File: src/rtl/fd_pkg.sv
// rtl/fd_pkg.sv - shared types and constants for the FAST-9 raster-scan controller
// Contents:
//   state_t        scan FSM states
//   offset_t       signed (dx,dy) pair of a Bresenham-circle pixel
//   circle_offset  circle index 0..15 -> offset, clockwise from 12 o'clock
//   NUM_CIRCLE, FETCH_CNT, BORDER
package fd_pkg;

  localparam int NUM_CIRCLE = 16;
  localparam int FETCH_CNT  = 17;  // centre + 16 circle pixels
  localparam int BORDER     = 3;   // circle radius, so interior starts 3 from each edge

  typedef enum logic [2:0] {
    IDLE,
    FETCH,
    LAST,
    EVAL,
    OUT,
    DONE
  } state_t;

  typedef struct packed {
    logic signed [2:0] dx;
    logic signed [2:0] dy;
  } offset_t;

  function automatic offset_t circle_offset(input logic [3:0] idx);
    offset_t o;
    case (idx)
      4'd0:    o = '{ 3'sd0, -3'sd3};
      4'd1:    o = '{ 3'sd1, -3'sd3};
      4'd2:    o = '{ 3'sd2, -3'sd2};
      4'd3:    o = '{ 3'sd3, -3'sd1};
      4'd4:    o = '{ 3'sd3,  3'sd0};
      4'd5:    o = '{ 3'sd3,  3'sd1};
      4'd6:    o = '{ 3'sd2,  3'sd2};
      4'd7:    o = '{ 3'sd1,  3'sd3};
      4'd8:    o = '{ 3'sd0,  3'sd3};
      4'd9:    o = '{-3'sd1,  3'sd3};
      4'd10:   o = '{-3'sd2,  3'sd2};
      4'd11:   o = '{-3'sd3,  3'sd1};
      4'd12:   o = '{-3'sd3,  3'sd0};
      4'd13:   o = '{-3'sd3, -3'sd1};
      4'd14:   o = '{-3'sd2, -3'sd2};
      default: o = '{-3'sd1, -3'sd3};
    endcase
    return o;
  endfunction

endpackage

File: src/rtl/FD_Datapath.sv
// rtl/FD_Datapath.sv - combinational FAST-9 corner test on one centre pixel and its 16-pixel circle
// Ports:
//   refPixel  in  8    centre pixel
//   adjPixel  in  128  circle pixel i at [127-8i -: 8]
//   thres     in  8    threshold; bounds are saturated to 0..255 here
//   isCorner  out 1    9 or more contiguous circle pixels all brighter or all darker
module FD_Datapath (
  input  logic [7:0]   refPixel,
  input  logic [127:0] adjPixel,
  input  logic [7:0]   thres,
  output logic         isCorner
);

  logic [8:0]  hi_sum;
  logic [7:0]  hi_lim;
  logic [7:0]  lo_lim;
  logic [15:0] bright;
  logic [15:0] dark;
  logic        run_b;
  logic        run_d;
  logic [3:0]  idx;

  always_comb begin
    hi_sum = {1'b0, refPixel} + {1'b0, thres};
    hi_lim = hi_sum[8] ? 8'hFF : hi_sum[7:0];
    lo_lim = (refPixel > thres) ? (refPixel - thres) : 8'h00;

    for (int i = 0; i < 16; i++) begin
      bright[i] = adjPixel[127-8*i -: 8] > hi_lim;
      dark[i]   = adjPixel[127-8*i -: 8] < lo_lim;
    end

    // Try every start position; the arc may wrap past pixel 15 back to 0.
    isCorner = 1'b0;
    run_b    = 1'b0;
    run_d    = 1'b0;
    idx      = 4'd0;
    for (int s = 0; s < 16; s++) begin
      run_b = 1'b1;
      run_d = 1'b1;
      for (int j = 0; j < 9; j++) begin
        idx   = 4'(s + j);
        run_b = run_b & bright[idx];
        run_d = run_d & dark[idx];
      end
      isCorner = isCorner | run_b | run_d;
    end
  end

endmodule

File: src/rtl/fd_addr_gen.sv
// rtl/fd_addr_gen.sv - pixel-memory address for fetch index k around the current scan position
// Ports:
//   x, y  in   COORD_W  current scan coordinate (always interior)
//   k     in   5        fetch index: 0 = centre, 1..16 = circle pixel k-1
//   addr  out  ADDR_W   (y+dy)*IMG_W + (x+dx)
module fd_addr_gen
  import fd_pkg::*;
#(
  parameter int IMG_W   = 64,
  parameter int ADDR_W  = 12,
  parameter int COORD_W = 8
) (
  input  logic [COORD_W-1:0] x,
  input  logic [COORD_W-1:0] y,
  input  logic [4:0]         k,
  output logic [ADDR_W-1:0]  addr
);

  offset_t            off;
  logic [COORD_W+1:0] px;
  logic [COORD_W+1:0] py;

  always_comb begin
    off = '{3'sd0, 3'sd0};
    if (k != 5'd0) begin
      off = circle_offset(4'(k - 5'd1));
    end
    // Two's-complement add of the sign-extended offset; interior scanning keeps
    // the result non-negative, so it can be treated as unsigned afterwards.
    px   = {2'b00, x} + {{(COORD_W-1){off.dx[2]}}, off.dx};
    py   = {2'b00, y} + {{(COORD_W-1){off.dy[2]}}, off.dy};
    addr = ADDR_W'(py) * ADDR_W'(IMG_W) + ADDR_W'(px);
  end

endmodule

File: src/rtl/fd_scan_ctrl.sv
// rtl/fd_scan_ctrl.sv - raster-scan sequencer feeding FD_Datapath and emitting one corner result per pixel
// Ports:
//   clk, rst_n           clock, synchronous active-low reset
//   start, thres         frame start pulse, threshold latched at start
//   memRd, memAddr       pixel read strobe/address (read data one cycle later)
//   memData              pixel read data
//   outValid, outReady   result stream handshake
//   outCorner, outX, outY  result payload, held while outValid && !outReady
//   busy, done           scan in progress, one-cycle end-of-frame pulse
module fd_scan_ctrl
  import fd_pkg::*;
#(
  parameter int IMG_W   = 64,
  parameter int IMG_H   = 48,
  parameter int ADDR_W  = 12,
  parameter int COORD_W = 8
) (
  input  logic               clk,
  input  logic               rst_n,
  input  logic               start,
  input  logic [7:0]         thres,
  output logic               memRd,
  output logic [ADDR_W-1:0]  memAddr,
  input  logic [7:0]         memData,
  output logic               outValid,
  input  logic               outReady,
  output logic               outCorner,
  output logic [COORD_W-1:0] outX,
  output logic [COORD_W-1:0] outY,
  output logic               busy,
  output logic               done
);

  if (IMG_W < 7) begin : g_chk_w
    $error("fd_scan_ctrl: IMG_W must be >= 7");
  end
  if (IMG_H < 7) begin : g_chk_h
    $error("fd_scan_ctrl: IMG_H must be >= 7");
  end
  if ($clog2(IMG_W * IMG_H) > ADDR_W) begin : g_chk_a
    $error("fd_scan_ctrl: ADDR_W too small for IMG_W*IMG_H");
  end
  if ((1 << COORD_W) < IMG_W || (1 << COORD_W) < IMG_H) begin : g_chk_c
    $error("fd_scan_ctrl: COORD_W too small for frame size");
  end

  localparam logic [COORD_W-1:0] X_FIRST = COORD_W'(BORDER);
  localparam logic [COORD_W-1:0] X_LAST  = COORD_W'(IMG_W - 1 - BORDER);
  localparam logic [COORD_W-1:0] Y_LAST  = COORD_W'(IMG_H - 1 - BORDER);
  localparam logic [4:0]         K_LAST  = 5'(FETCH_CNT - 1);

  state_t             state_q, state_d;
  logic [4:0]         k_q, k_d;
  logic [COORD_W-1:0] x_q, x_d;
  logic [COORD_W-1:0] y_q, y_d;
  logic [7:0]         thres_q, thres_d;
  logic [7:0]         ref_q, ref_d;
  logic [127:0]       adj_q, adj_d;
  logic               out_valid_q, out_valid_d;
  logic               out_corner_q, out_corner_d;
  logic [COORD_W-1:0] out_x_q, out_x_d;
  logic [COORD_W-1:0] out_y_q, out_y_d;
  logic               busy_q, busy_d;
  logic               done_q, done_d;

  logic               is_corner;
  logic [ADDR_W-1:0]  fetch_addr;
  logic               last_px;
  logic               cap_en;
  logic [4:0]         cap_idx;

  fd_addr_gen #(
    .IMG_W   (IMG_W),
    .ADDR_W  (ADDR_W),
    .COORD_W (COORD_W)
  ) u_addr_gen (
    .x    (x_q),
    .y    (y_q),
    .k    (k_q),
    .addr (fetch_addr)
  );

  FD_Datapath u_datapath (
    .refPixel (ref_q),
    .adjPixel (adj_q),
    .thres    (thres_q),
    .isCorner (is_corner)
  );

  // Read strobe and address decode straight from registered state, so a
  // reset leaves them at zero on the very next cycle.
  assign memRd   = (state_q == FETCH);
  assign memAddr = memRd ? fetch_addr : '0;

  assign last_px = (x_q == X_LAST) && (y_q == Y_LAST);

  // Data for index k-1 arrives while k is current. k reaches 17 in LAST, so
  // the same k-1 rule captures the final circle pixel there.
  assign cap_en  = ((state_q == FETCH) && (k_q != 5'd0)) || (state_q == LAST);
  assign cap_idx = k_q - 5'd1;

  always_comb begin
    state_d      = state_q;
    k_d          = k_q;
    x_d          = x_q;
    y_d          = y_q;
    thres_d      = thres_q;
    ref_d        = ref_q;
    adj_d        = adj_q;
    out_valid_d  = out_valid_q;
    out_corner_d = out_corner_q;
    out_x_d      = out_x_q;
    out_y_d      = out_y_q;
    busy_d       = busy_q;
    done_d       = done_q;

    if (cap_en) begin
      if (cap_idx == 5'd0) begin
        ref_d = memData;
      end
      for (int i = 0; i < NUM_CIRCLE; i++) begin
        if (cap_idx == 5'(i + 1)) begin
          adj_d[127-8*i -: 8] = memData;
        end
      end
    end

    case (state_q)
      IDLE: begin
        if (start) begin
          thres_d = thres;
          x_d     = X_FIRST;
          y_d     = X_FIRST;
          k_d     = 5'd0;
          busy_d  = 1'b1;
          state_d = FETCH;
        end
      end
      FETCH: begin
        k_d = k_q + 5'd1;
        if (k_q == K_LAST) begin
          state_d = LAST;
        end
      end
      LAST: begin
        state_d = EVAL;
      end
      EVAL: begin
        out_corner_d = is_corner;
        out_x_d      = x_q;
        out_y_d      = y_q;
        out_valid_d  = 1'b1;
        state_d      = OUT;
      end
      OUT: begin
        if (outReady) begin
          out_valid_d = 1'b0;
          if (last_px) begin
            busy_d  = 1'b0;
            done_d  = 1'b1;
            state_d = DONE;
          end else begin
            k_d     = 5'd0;
            state_d = FETCH;
            if (x_q == X_LAST) begin
              x_d = X_FIRST;
              y_d = y_q + 1'b1;
            end else begin
              x_d = x_q + 1'b1;
            end
          end
        end
      end
      DONE: begin
        done_d  = 1'b0;
        state_d = IDLE;
      end
      default: begin
        state_d = IDLE;
      end
    endcase
  end

  always_ff @(posedge clk) begin
    if (!rst_n) begin
      state_q      <= IDLE;
      k_q          <= '0;
      x_q          <= '0;
      y_q          <= '0;
      thres_q      <= '0;
      ref_q        <= '0;
      adj_q        <= '0;
      out_valid_q  <= 1'b0;
      out_corner_q <= 1'b0;
      out_x_q      <= '0;
      out_y_q      <= '0;
      busy_q       <= 1'b0;
      done_q       <= 1'b0;
    end else begin
      state_q      <= state_d;
      k_q          <= k_d;
      x_q          <= x_d;
      y_q          <= y_d;
      thres_q      <= thres_d;
      ref_q        <= ref_d;
      adj_q        <= adj_d;
      out_valid_q  <= out_valid_d;
      out_corner_q <= out_corner_d;
      out_x_q      <= out_x_d;
      out_y_q      <= out_y_d;
      busy_q       <= busy_d;
      done_q       <= done_d;
    end
  end

  assign outValid  = out_valid_q;
  assign outCorner = out_corner_q;
  assign outX      = out_x_q;
  assign outY      = out_y_q;
  assign busy      = busy_q;
  assign done      = done_q;

endmodule
File: config.mk
export PLATFORM = ihp-sg13g2
export DESIGN_NAME = fd_scan_ctrl
export DESIGN_NICKNAME = d
export VERILOG_FILES = /design/src/rtl/fd_pkg.sv /design/src/rtl/FD_Datapath.sv /design/src/rtl/fd_addr_gen.sv /design/src/rtl/fd_scan_ctrl.sv
export SDC_FILE = /design/constraint.sdc
export NUM_CORES = 1
export LEC_CHECK = 0
export ABC_AREA = 0
export BUFFER_PORTS_ARGS = -buffer_cell sg13g2_buf_2
export CAP_MARGIN = 25
export CORE_MARGIN = 20
export CORE_UTILIZATION = 65
export DETAILED_ROUTE_END_ITERATION = 10
export GPL_TIMING_DRIVEN = 0
export PLACE_DENSITY_LB_ADDON = 0.25
export SYNTH_ARGS = -nofsm -noshare
export SYNTH_HDL_FRONTEND = slang
export SYNTH_HIERARCHICAL = 1
export SYNTH_SLANG_ARGS = --single-unit
File: constraint.sdc
create_clock -name clk -period 5.51 [get_ports clk]
set_input_delay 1.3775 -clock clk [delete_from_list [all_inputs] [get_ports clk]]
set_output_delay 1.3775 -clock clk [all_outputs]
set_load 0.02 [all_outputs]
==> summary.txt, run 1 <==
Route
  – DR WL Metal4: 16.9 mm
  – DRT Metal2 WL: 36.9 mm
  – Final WL: 97.5 mm
  – Via count: 21,181
  – DRT iter0 DRCs: 2,496
  – Drt drc: 0
  – Antenna-violating nets left: 0
  – Routed vias/inst: around 7.4
  – Wire per inst: roughly 34 um
  – First drt pass iteration count: 5
  – Length of routed Metal3 wiring: 42.6 mm

Timing
  – Final worst slack: approximately 1.0 ns
  – Worst Tran Pin Value: 0.635 ns
  – Fin crit share: 0.811
  – Post-layout minimum cycle time: approximately 4.5 ns
  – Worst relative slew slack: 0.747
  – Final Skew: between 0.02 and 0.03 ns
  – Final hold vios: 0
  – Max-fanout violation count: 1
  – Setup TNS: 0 ns
  – FMAX: ~220 MHz
  – Slew Limit Fails: 0
  – Unrepaired setup endpoints after global routing: no
  – Final setup viols: 0

Layout
  – Area Overhead vs Synth: 13.9%
  – Util after Layout: 0.756
  – # diodes: 0
  – Share of cells above drive strength 1: 0.0767
  – Nets: ~2,900
  – Most common cell after layout, fill and taps aside: buf_1
  – Most frequent cells in the layout: buf_1 (276), a21oi_1 (230), nand2_1 (224)

Power
  – Overall power: 3990 uW
  – Static Leak: about 0.92 uW
  – Pwr per Cell Area: 112 nW/um^2
  – VDD IR-drop max: 4.09 mV

Clocking
  – CTS Sinks: 188
  – Post-CTS Resized: 0
  – Post-CTS Setup Bufs: 0
  – Later-pin clock latency in the skew report: 0.39 ns
  – # hold bufs at CTS: 0
  – Clock Tree Buf Depth: 3
  – H-tree depth: 5
  – Root Driver: buf_8
  – Clock slew at reported path FFs: 0.03 ns
  – CTS tree: done
  – Cts bufs inserted: 49

Logic synthesis
  – Ys flop type: dfrbpq_1
  – Synth unique cells: 37
  – Yosys reg bits: 188
  – Post-Syn Area: about 31,000 sq um
  – Syn Inst Count: 2,435
  – Ys Warns: 5
  – Mean post-synth cell area: 12.9 sq um
  – Seq/Total Area, Yosys: 0.294

Outcome
  – Outcome: finished with violations
  – Failing checks: max-fanout violations

Setup path
  – CP endpoint kind: primary output
  – Worst Setup Start Kind: register
  – Reg2Reg Depth: 22
  – Critical path type: reg -> out
  – CP arrival: 3.09 ns
  – WP data required: 4.13 ns
  – Critical path fanouts, max: 8

Global routing
  – Initial antenna violation count: 0
  – Wire length of the first global-routing pass: 143 mm
  – Largest net degree at the start of global routing: 17
  – Total grt overflow: 0
  – All-layer global routing usage: 0.183
  – Number of global-route vias before repair: 19,128

Die
  – Die height: 259 um
  – IO Pins: 53
  – Core area: 47,200 sq um
  – Die area: ~67,000 sq um
  – # rows: between 50 and 60
  – Initial Utilization: 0.664
  – Tapcells: 0
  – Die width: between 200 and 300 um

Job
  – Max cap viols: 0

Placement
  – Post-Place Setup Slack: ~1.5 ns
  – Port Buf Inserts: 43
  – Final weighted congestion of routability-driven global placement: a little under 0.6
  – DP HPWL: 77.4 mm

Worst hold path
  – Hold Crit Depth: 2
  – Hold WC Path Type: reg -> reg
-- cell type report --
type                            count  area [sq um]
Buffer                            228          2300
Timing Repair Buffer              193          1480
Clock inverter                      4          21.8
Inverter                          109           593
Clock buffer                       49          1500
Fill cell                        2174         11500
Tie cell                          188          1360
Multi-Input combinational cell   1909         19200
Sequential cell                   188          9210
-- per-stage QoR --
stage | hold slack, ns | instance area, sq um | instances
after global placement | 0.292 | 33000 | 2665
after global routing | 0.325 | 35700 | 2868
after detailed placement | 0.299 | 34100 | 2815
after CTS | 0.308 | 35700 | 2868
after floorplan | 0.276 | 32700 | 2622
final | 0.304 | 35700 | 2868
-- cells in the mapped netlist, drive strengths merged (43+ instances only) --
cell	n	area (sq um)
a21oi	233	2130
inv	109	593
a221oi	82	1190
mux2	85	1540
o21ai	208	1890
a21o	62	787
dfrbpq	188	9210
nor2	167	1240
nor3	89	851
nand4	43	468
buf	228	2300
nand2	227	1660
and2	141	1280
nand3	122	1110
a22oi	65	705
nand2b	124	1120
-- metal layers --
layer | up-vias | share of wire | track usage
Metal1 | 9397 | - | -
Metal2 | 9467 | 0.38 | 0.413
Metal3 | 2168 | 0.44 | 0.291
Metal4 | 149 | 0.17 | 0.0453
Metal5 | - | 0.012 | 0.00213
-- registers in the layout, summed over array words and instances, names as in the netlist, 3 cells and up --
register	cells
thres_q	8
ref_q	8
x_q	8
adj_q	128
outX	8
y_q	8
outY	8
state_q	3
k_q	5
-- critical path: stages (launching register included) --
cell	delay, ns
dfrbpq_1	0.17
buf_1	0.17
buf_8	0.13
buf_1	0.14
or2_1	0.17
a221oi_1	0.35
nor3_1	0.11
o21ai_1	0.26
mux2_1	0.23
xor2_1	0.14
nand4_1	0.15
a22oi_1	0.10
a21oi_1	0.12
mux2_1	0.18
nand4_1	0.11
and2_1	0.10
buf_2	0.09
-- final timing paths --
| path | start | end | slack [ns] |
|---|---|---|---|
| hold reg to reg | ref_q[4] | ref_q[4] | 0.30 |
| setup / recovery | k_q[1] | memAddr[11] | 1.04 |
| hold / removal | ref_q[4] | ref_q[4] | 0.30 |
| setup reg to reg | thres_q[5] | outCorner | 1.50 |
-- kinds of logic (layout without fill, tap and decap cells) --
group                     Yosys count  count (layout)  synth area share
AOI/OAI and AO/OA                 650             650             0.214
xor gates and xnor gates           41              41            0.0190
buffers and inverters             337             583            0.0923
DFF                               188             188             0.294
muxes                              85              85            0.0493
other                               1             188          0.000232
and+or+nand+nor                  1133            1133             0.331
-- power by group --
| group | switching (uW) | total [uW] | internal, uW |
|---|---|---|---|
| Sequential | 8.40 | 1870 | 1860 |
| Clock | 492 | 1360 | 866 |
| Combinational | 518 | 765 | 246 |
No activity file was read; power rests on OpenSTA's default activity.
==> run 2, diff against run 1 <==
- clock period: 5.51 -> 4.2 ns (I/O delays scaled with it)
==> summary.txt, run 2 (synthesized netlist as in run 1, its figures left out) <==
Power
  – Pwr per Cell Area: 146 nW/um^2 (was 112 nW/um^2)
  – Switching share of power: 0.255 (about the same)
  – NetSw: 1330 uW (was 1020 uW)
  – Internal Pwr Total: 3900 uW (was 2970 uW)
  – Comb pwr share: 0.191 (was 0.192)
  – Register share of total power: 0.468 (about the same)
  – VDD IR-drop max: 5.37 mV (was 4.09 mV)
  – Static Leak: 0.920 uW (was 0.921 uW)
  – Clock Power Share: 0.340 (about the same)

Die
  – Core area: 47,200 sq um (unchanged)
  – Die height: 259 um (unchanged)
  – Die area: 67,300 sq um (unchanged)
  – Initial Utilization: 0.664 (unchanged)
  – IO Pins: 53 (unchanged)
  – # rows: 57 (unchanged)
  – Tapcells: 0 (unchanged)
  – Die width: 259 um (unchanged)

Layout
  – Most common cell after layout, fill and taps aside: buf_1 (unchanged)
  – Final Cell Area: 35,700 sq um (about the same)
  – Nets: 2,890 (was 2,886)
  – Area Overhead vs Synth: 14.0% (was 13.9%)
  – # diodes: 0 (unchanged)
  – Max reg flops: 128 (unchanged)
  – Most frequent cells in the layout: buf_1 (280), a21oi_1 (229), nand2_1 (224) (was buf_1 (276), a21oi_1 (230), nand2_1 (224))
  – Share of cells above drive strength 1: 0.0769 (was 0.0767)
  – Util after Layout: 0.757 (was 0.756)
  – Top reg by flops: adj_q (unchanged)

Route
  – Routed vias/inst: 7.43 (was 7.39)
  – Wire per inst: 34.0 um (about the same)
  – Via count: 21,325 (was 21,181)
  – Antenna-violating nets left: 0 (unchanged)
  – DR WL Metal4: 16.4 mm (was 16.9 mm)
  – Final WL: 97.8 mm (was 97.5 mm)
  – DRT iter0 DRCs: 2,404 (was 2,496)
  – First drt pass iteration count: 7 (was 5)
  – Drt drc: 0 (unchanged)
  – DRT Metal2 WL: 37.5 mm (was 36.9 mm)
  – Uppermost layer routed: Metal5 (unchanged)
  – Length of routed Metal3 wiring: 42.2 mm (was 42.6 mm)

Setup path
  – Reg2Reg Depth: 21 (was 22)
  – Worst flop-to-flop path endpoint: outCorner (unchanged)
  – Critical path type: reg -> out (unchanged)
  – Worst Setup Start Kind: register (unchanged)
  – CP endpoint kind: primary output (unchanged)
  – Critical Path Source: k_q[1] (unchanged)
  – Crit path to: memAddr[11] (unchanged)
  – CP arrival: 2.98 ns (was 3.09 ns)
  – Reg2reg setup slack: 0.18 ns (was 1.50 ns)
  – Critical path fanouts, max: 8 (unchanged)
  – WP data required: 3.15 ns (was 4.13 ns)
  – Reg-to-Reg Start: ref_q[0] (was thres_q[5])

Outcome
  – Failing checks: max-fanout violations (unchanged)
  – Outcome: finished with violations (unchanged)

Global routing
  – Total grt overflow: 0 (unchanged)
  – All-layer global routing usage: 0.183 (unchanged)
  – Wire length of the first global-routing pass: 143 mm (unchanged)
  – Largest net degree at the start of global routing: 17 (unchanged)
  – Number of global-route vias before repair: 19,128 (unchanged)
  – Initial antenna violation count: 0 (unchanged)

Timing
  – Slew Limit Fails: 0 (unchanged)
  – Final Skew: 0.0229 ns (was 0.0269 ns)
  – FMAX: around 250 MHz
  – Max-fanout violation count: 1 (unchanged)
  – Setup TNS: 0 ns (unchanged)
  – Hold slack: 0.304 ns (about the same)
  – Worst relative slew slack: 0.752 (was 0.747)
  – Post-layout minimum cycle time: around 4.0 ns
  – Unrepaired setup endpoints after global routing: no (unchanged)
  – Final hold vios: 0 (unchanged)
  – Fin crit share: 0.960
  – Final setup viols: 0 (unchanged)
  – Worst Tran Pin Value: 0.621 ns (was 0.635 ns)

Placement
  – DP HPWL: 77.4 mm (unchanged)
  – Final weighted congestion of routability-driven global placement: 0.587 (unchanged)
  – Port Buf Inserts: 43 (unchanged)
  – Placed cell area: 34,100 sq um (unchanged)

Clocking
  – Cts bufs inserted: 49 (unchanged)
  – # hold bufs at CTS: 0 (unchanged)
  – Clock slew at reported path FFs: 0.03 ns (about the same)
  – CTS tree: done (unchanged)
  – Clock Tree Buf Depth: 3 (unchanged)
  – H-tree depth: 5 (unchanged)
  – Root Driver: buf_8 (unchanged)
  – Later-pin clock latency in the skew report: 0.38 ns (was 0.39 ns)
  – CTS Sinks: 188 (unchanged)

Job
  – Max cap viols: 0 (unchanged)

Worst hold path
  – Hold WC Path Type: reg -> reg (unchanged)
==> run 2: cell count changes in the layout (fill, tap and decap cells not counted) <==
cell,delta
a21oi_1,-1
buf_1,+4
a21oi_2,+1
==> run 2: through the flow <==
step                std cells  total power, uW  worst slack [ns]
floorplan                2622             3090              1.13
global placement         2665             3330             0.838
detailed placement       2815             3410             0.264
CTS                      2868             5150             0.104
global route             2872             5330            0.0292
finish                   2872             5230             0.170
==> run 2: area by class of cell <==
| class | instances | area [sq um] |
|---|---|---|
| Multi-Input combinational cell | 1909 | 19200 |
| Fill cell | 2171 | 11500 |
| Sequential cell | 188 | 9210 |
| Buffer | 228 | 2300 |
| Timing Repair Buffer | 197 | 1510 |
| Clock buffer | 49 | 1500 |
| Tie cell | 188 | 1360 |
| Inverter | 109 | 593 |
| Clock inverter | 4 | 21.8 |
==> run 2: critical path, stage by stage, from the launching register on <==
cell	delay, ns
dfrbpq_1	0.18
buf_1	0.20
buf_8	0.13
buf_1	0.16
nor2_1	0.09
a21o_1	0.12
a221oi_1	0.31
and4_1	0.30
o21ai_1	0.08
a21oi_1	0.09
a22oi_1	0.18
o21ai_1	0.18
a21oi_2	0.13
mux2_1	0.16
nand4_1	0.11
and2_1	0.10
buf_2	0.09
==> run 2: metal layers <==
layer	track usage	vias up
Metal3	0.291	2181
Metal2	0.413	9542
Metal5	0.00213	-
Metal4	0.0453	201
Metal1	-	9401
==> run 2: worst min-delay path by stage <==
stage | start | to | slack [ns] | depth (start not counted)
CTS | outY[0] | outY[0] | 0.31 | 2
finish | ref_q[4] | ref_q[4] | 0.30 | 2
floorplan | thres_q[6] | thres_q[6] | 0.28 | 2
detailed placement | ref_q[4] | ref_q[4] | 0.30 | 2
global placement | adj_q[87] | adj_q[87] | 0.29 | 2
global route | outY[0] | outY[0] | 0.32 | 2
==> run 2: repair_timing <==
item / in CTS / in global routing
endpoints found under the setup margin: 0 / 2
resized for setup: 0 / 1
setup buffers: 0 / 4
==> run 2: power by group through the flow <==
| stage | logic (uW) | clock network (uW) | registers (uW) |
|---|---|---|---|
| after floorplan | 619 | 0 | 2470 |
| after CTS | 943 | 1760 | 2450 |
| after global placement | 854 | 0 | 2470 |
| after detailed placement | 934 | 0 | 2470 |
| final | 1000 | 1780 | 2450 |
| after global routing | 1050 | 1840 | 2450 |
==> run 3, diff against run 2 <==
- CORE_UTILIZATION: 65 -> 64
- SYNTH_HIERARCHICAL: 1 -> unset
==> summary.txt, run 3 <==
Global routing
  – Grt Metal3 use: 0.263 (was 0.291)
  – Metal2 GRT Util: 0.393 (was 0.413)
  – Initial antenna violation count: 0 (unchanged)
  – Number of global-route vias before repair: 17,924 (was 19,128)
  – Largest net degree at the start of global routing: 17 (unchanged)
  – Wire length of the first global-routing pass: 130 mm (was 143 mm)
  – Metal4 Usage GRT: 0.0345 (was 0.0453)
  – All-layer global routing usage: 0.170 (was 0.183)
  – Total grt overflow: 0 (unchanged)
  – GRT Max-Usage Layer: Metal2 (unchanged)

Timing
  – Worst Tran Pin Value: 0.740 ns (was 0.621 ns)
  – Final hold vios: 0 (unchanged)
  – Setup TNS: 0 ns (unchanged)
  – Unrepaired setup endpoints after global routing: no (unchanged)
  – Hold slack: 0.298 ns (was 0.304 ns)
  – Max-fanout violation count: 1 (unchanged)
  – Slew Limit Fails: 0 (unchanged)
  – Worst relative slew slack: 0.705 (was 0.752)
  – Fin crit share: 0.951 (was 0.960)
  – Post-layout minimum cycle time: 3.99 ns (was 4.03 ns)
  – Final setup viols: 0 (unchanged)
  – Final Skew: 0.0126 ns (was 0.0229 ns)
  – FMAX: 250 MHz (was 248 MHz)

Die
  – Die width: 259 um (about the same)
  – Die area: 66,900 sq um (was 67,300 sq um)
  – Initial Utilization: 0.651 (was 0.664)
  – Tapcells: 0 (unchanged)
  – Core area: 47,100 sq um (was 47,200 sq um)
  – # rows: 57 (unchanged)
  – Die height: 259 um (about the same)
  – IO Pins: 53 (unchanged)

Logic synthesis
  – Share of the synthesized area in the top cell type: 0.301 (was 0.294)
  – Syn Inst Count: 2,410 (was 2,435)
  – Synth top area cells: dfrbpq_1 (30%), a21oi_1 (7.0%), o21ai_1 (6.0%) (was dfrbpq_1 (29%), a21oi_1 (6.7%), o21ai_1 (6.0%))
  – Synth top cells by count: a21oi_1 (235), buf_1 (222), nand2_1 (222), o21ai_1 (201), dfrbpq_1 (188) (was a21oi_1 (230), nand2_1 (224), o21ai_1 (208), dfrbpq_1 (188), nor2_1 (160))
  – Yosys reg bits: 188 (unchanged)
  – Synth unique cells: 40 (was 37)
  – Mean post-synth cell area: 12.7 sq um (was 12.9 sq um)
  – Ys Warns: 1 (was 5)
  – Cell taking the most area after synthesis: dfrbpq_1 (unchanged)
  – Post-Syn Area: 30,600 sq um (was 31,300 sq um)
  – Most common cell in the netlist: a21oi_1 (unchanged)
  – Ys flop type: dfrbpq_1 (unchanged)
  – Seq/Total Area, Yosys: 0.301 (was 0.294)

Route
  – DRT iter0 DRCs: 2,203 (was 2,404)
  – Drt drc: 0 (unchanged)
  – Final WL: 87.6 mm (was 97.8 mm)
  – Routed vias/inst: 6.99 (was 7.43)
  – Via count: 19,811 (was 21,325)
  – First drt pass iteration count: 5 (was 7)
  – Wire per inst: 30.9 um (was 34.0 um)
  – Antenna-violating nets left: 0 (unchanged)

Placement
  – Port Buf Inserts: 43 (unchanged)
  – DP HPWL: 69.6 mm (was 77.4 mm)
  – Final weighted congestion of routability-driven global placement: 0.635 (was 0.587)
  – Placed Instances: 2,780 (was 2,815)

Power
  – Clock Power Share: 0.346 (was 0.340)
  – VDD IR-drop max: 3.31 mV (was 5.37 mV)
  – Static Leak: 0.960 uW (was 0.920 uW)
  – Register share of total power: 0.482 (was 0.468)
  – Internal Pwr Total: 3870 uW (was 3900 uW)
  – Comb pwr share: 0.172 (was 0.191)
  – NetSw: 1190 uW (was 1330 uW)
  – Pwr per Cell Area: 145 nW/um^2 (was 146 nW/um^2)
  – Switching share of power: 0.235 (was 0.255)

Clocking
  – H-tree depth: 5 (unchanged)
  – Clock Tree Buf Depth: 3 (unchanged)
  – CTS Sinks: 188 (unchanged)
  – CTS tree: done (unchanged)
  – Cts bufs inserted: 49 (unchanged)
  – Later-pin clock latency in the skew report: 0.38 ns (about the same)
  – Clock slew at reported path FFs: 0.03 ns (about the same)
  – Root Driver: buf_8 (unchanged)

Setup path
  – Critical path type: reg -> out (unchanged)
  – CP endpoint kind: primary output (unchanged)
  – Reg-to-Reg Start: thres_q[1] (was ref_q[0])
  – CP arrival: 2.94 ns (was 2.98 ns)
  – Critical Path Source: k_q[0] (was k_q[1])
  – Reg2reg setup slack: 0.60 ns (was 0.18 ns)
  – Worst Setup Start Kind: register (unchanged)
  – Critical path fanouts, max: 8 (unchanged)
  – WP data required: 3.15 ns (about the same)

Layout
  – Max reg flops: 128 (unchanged)
  – Layout Cells excl Fill: 2,836 (was 2,872)
  – Nets: 2,854 (was 2,890)
  – Area Overhead vs Synth: 14.1% (was 14.0%)
  – Share of cells above drive strength 1: 0.0836 (was 0.0769)
  – Most common cell after layout, fill and taps aside: buf_1 (unchanged)
  – Multi-input combinational cell area: 17,700 sq um (was 19,200 sq um)
  – Most frequent cells in the layout: buf_1 (363), a21oi_1 (234), nand2_1 (222) (was buf_1 (280), a21oi_1 (229), nand2_1 (224))
  – Top reg by flops: adj_q (unchanged)
  – # diodes: 0 (unchanged)
  – Fill count: 2,205 (was 2,171)
  – FF/Latch Area: 9210 sq um (unchanged)

Worst hold path
  – Worst Min Path Start: outX[5] (was ref_q[4])
  – Hold WC Path Type: reg -> reg (unchanged)

Outcome
  – Failing checks: max-fanout violations (unchanged)
  – Outcome: finished with violations (unchanged)

Job
  – Max cap viols: 0 (unchanged)
[run 3: cell count changes after synthesis, sizes merged, moves of 10 or more]
cell and change:
a21o -24, a22oi +11, and4 -11, buf +107
nand2b -33, nand3 -30, nand4 -13, nor4 -11
or3 -10, or4 -14
[run 3: layout make-up]
class / instances / share of cell area
plain buffers: 335 / 0.0886
flip-flops and latches: 188 / 0.264
clock buffers: 49 / 0.0430
tie cells: 188 / 0.0390
multi-input cells: 1780 / 0.508
repair buffers: 186 / 0.0410
inverters: 106 / 0.0166
clock inverters: 4 / 0.000623
[run 3: repair_timing]
| action | CTS | global route |
|---|---|---|
| hold buffers | 0 | 0 |
| hold endpoints to repair | 0 | 0 |
| setup buffers | 0 | 3 |
| resized for setup | 0 | 4 |
| endpoints found under the setup margin | 0 | 1 |
[run 3: critical path, cell delays in order, from the launching register on]
cell      delay [ns]
dfrbpq_1        0.17
buf_4           0.08
buf_1           0.18
inv_1           0.16
a21o_1          0.15
a221oi_1        0.18
nand2b_1        0.15
nand3_1         0.16
a21oi_1         0.17
nor2_1          0.11
o21ai_1         0.13
a221oi_1        0.12
o21ai_1         0.13
buf_4           0.13
nor3_1          0.05
nor4_1          0.21
xnor2_1         0.13
nor2_1          0.05
buf_2           0.10
[run 3: per-layer routing]
metal   routed length (um)  share of wire
Metal5                1700          0.019
Metal2               35700           0.41
Metal4               13000           0.15
Metal3               37200           0.42
[run 3: path summary, 6_finish.rpt]
| check | to | cells past startpoint |
|---|---|---|
| hold reg to reg | outX[5] | 2 |
| hold / removal | outX[5] | 2 |
| setup / recovery | memAddr[11] | 18 |
| setup reg to reg | outCorner | 22 |
[run 3: metrics by stage]
stage	utilization	worst slack (ns)	area [sq um]	power [uW]
final	0.743	0.206	34900	5070
after global routing	0.743	0.0113	34900	5190
after CTS	0.742	0.0709	34900	5020
after detailed placement	0.709	0.492	33400	3280
after global placement	0.688	0.786	32400	3220
after floorplan	-	1.03	32000	3030
[run 3: power groups by stage]
stage               clock (uW)  sequential [uW]  combinational (uW)
floorplan                    0             2460                 561
global placement             0             2460                 754
detailed placement           0             2460                 816
CTS                       1750             2440                 825
global route              1830             2440                 920
finish                    1760             2440                 869
[run 3: cell families after synthesis]
family / share of synthesized area
AND/OR/NAND/NOR: 0.293
AO/OA/AOI/OAI: 0.210
buffers and inverters: 0.120
flip-flops: 0.301
multiplexers: 0.0545
XOR/XNOR: 0.0213
other: 0.000237
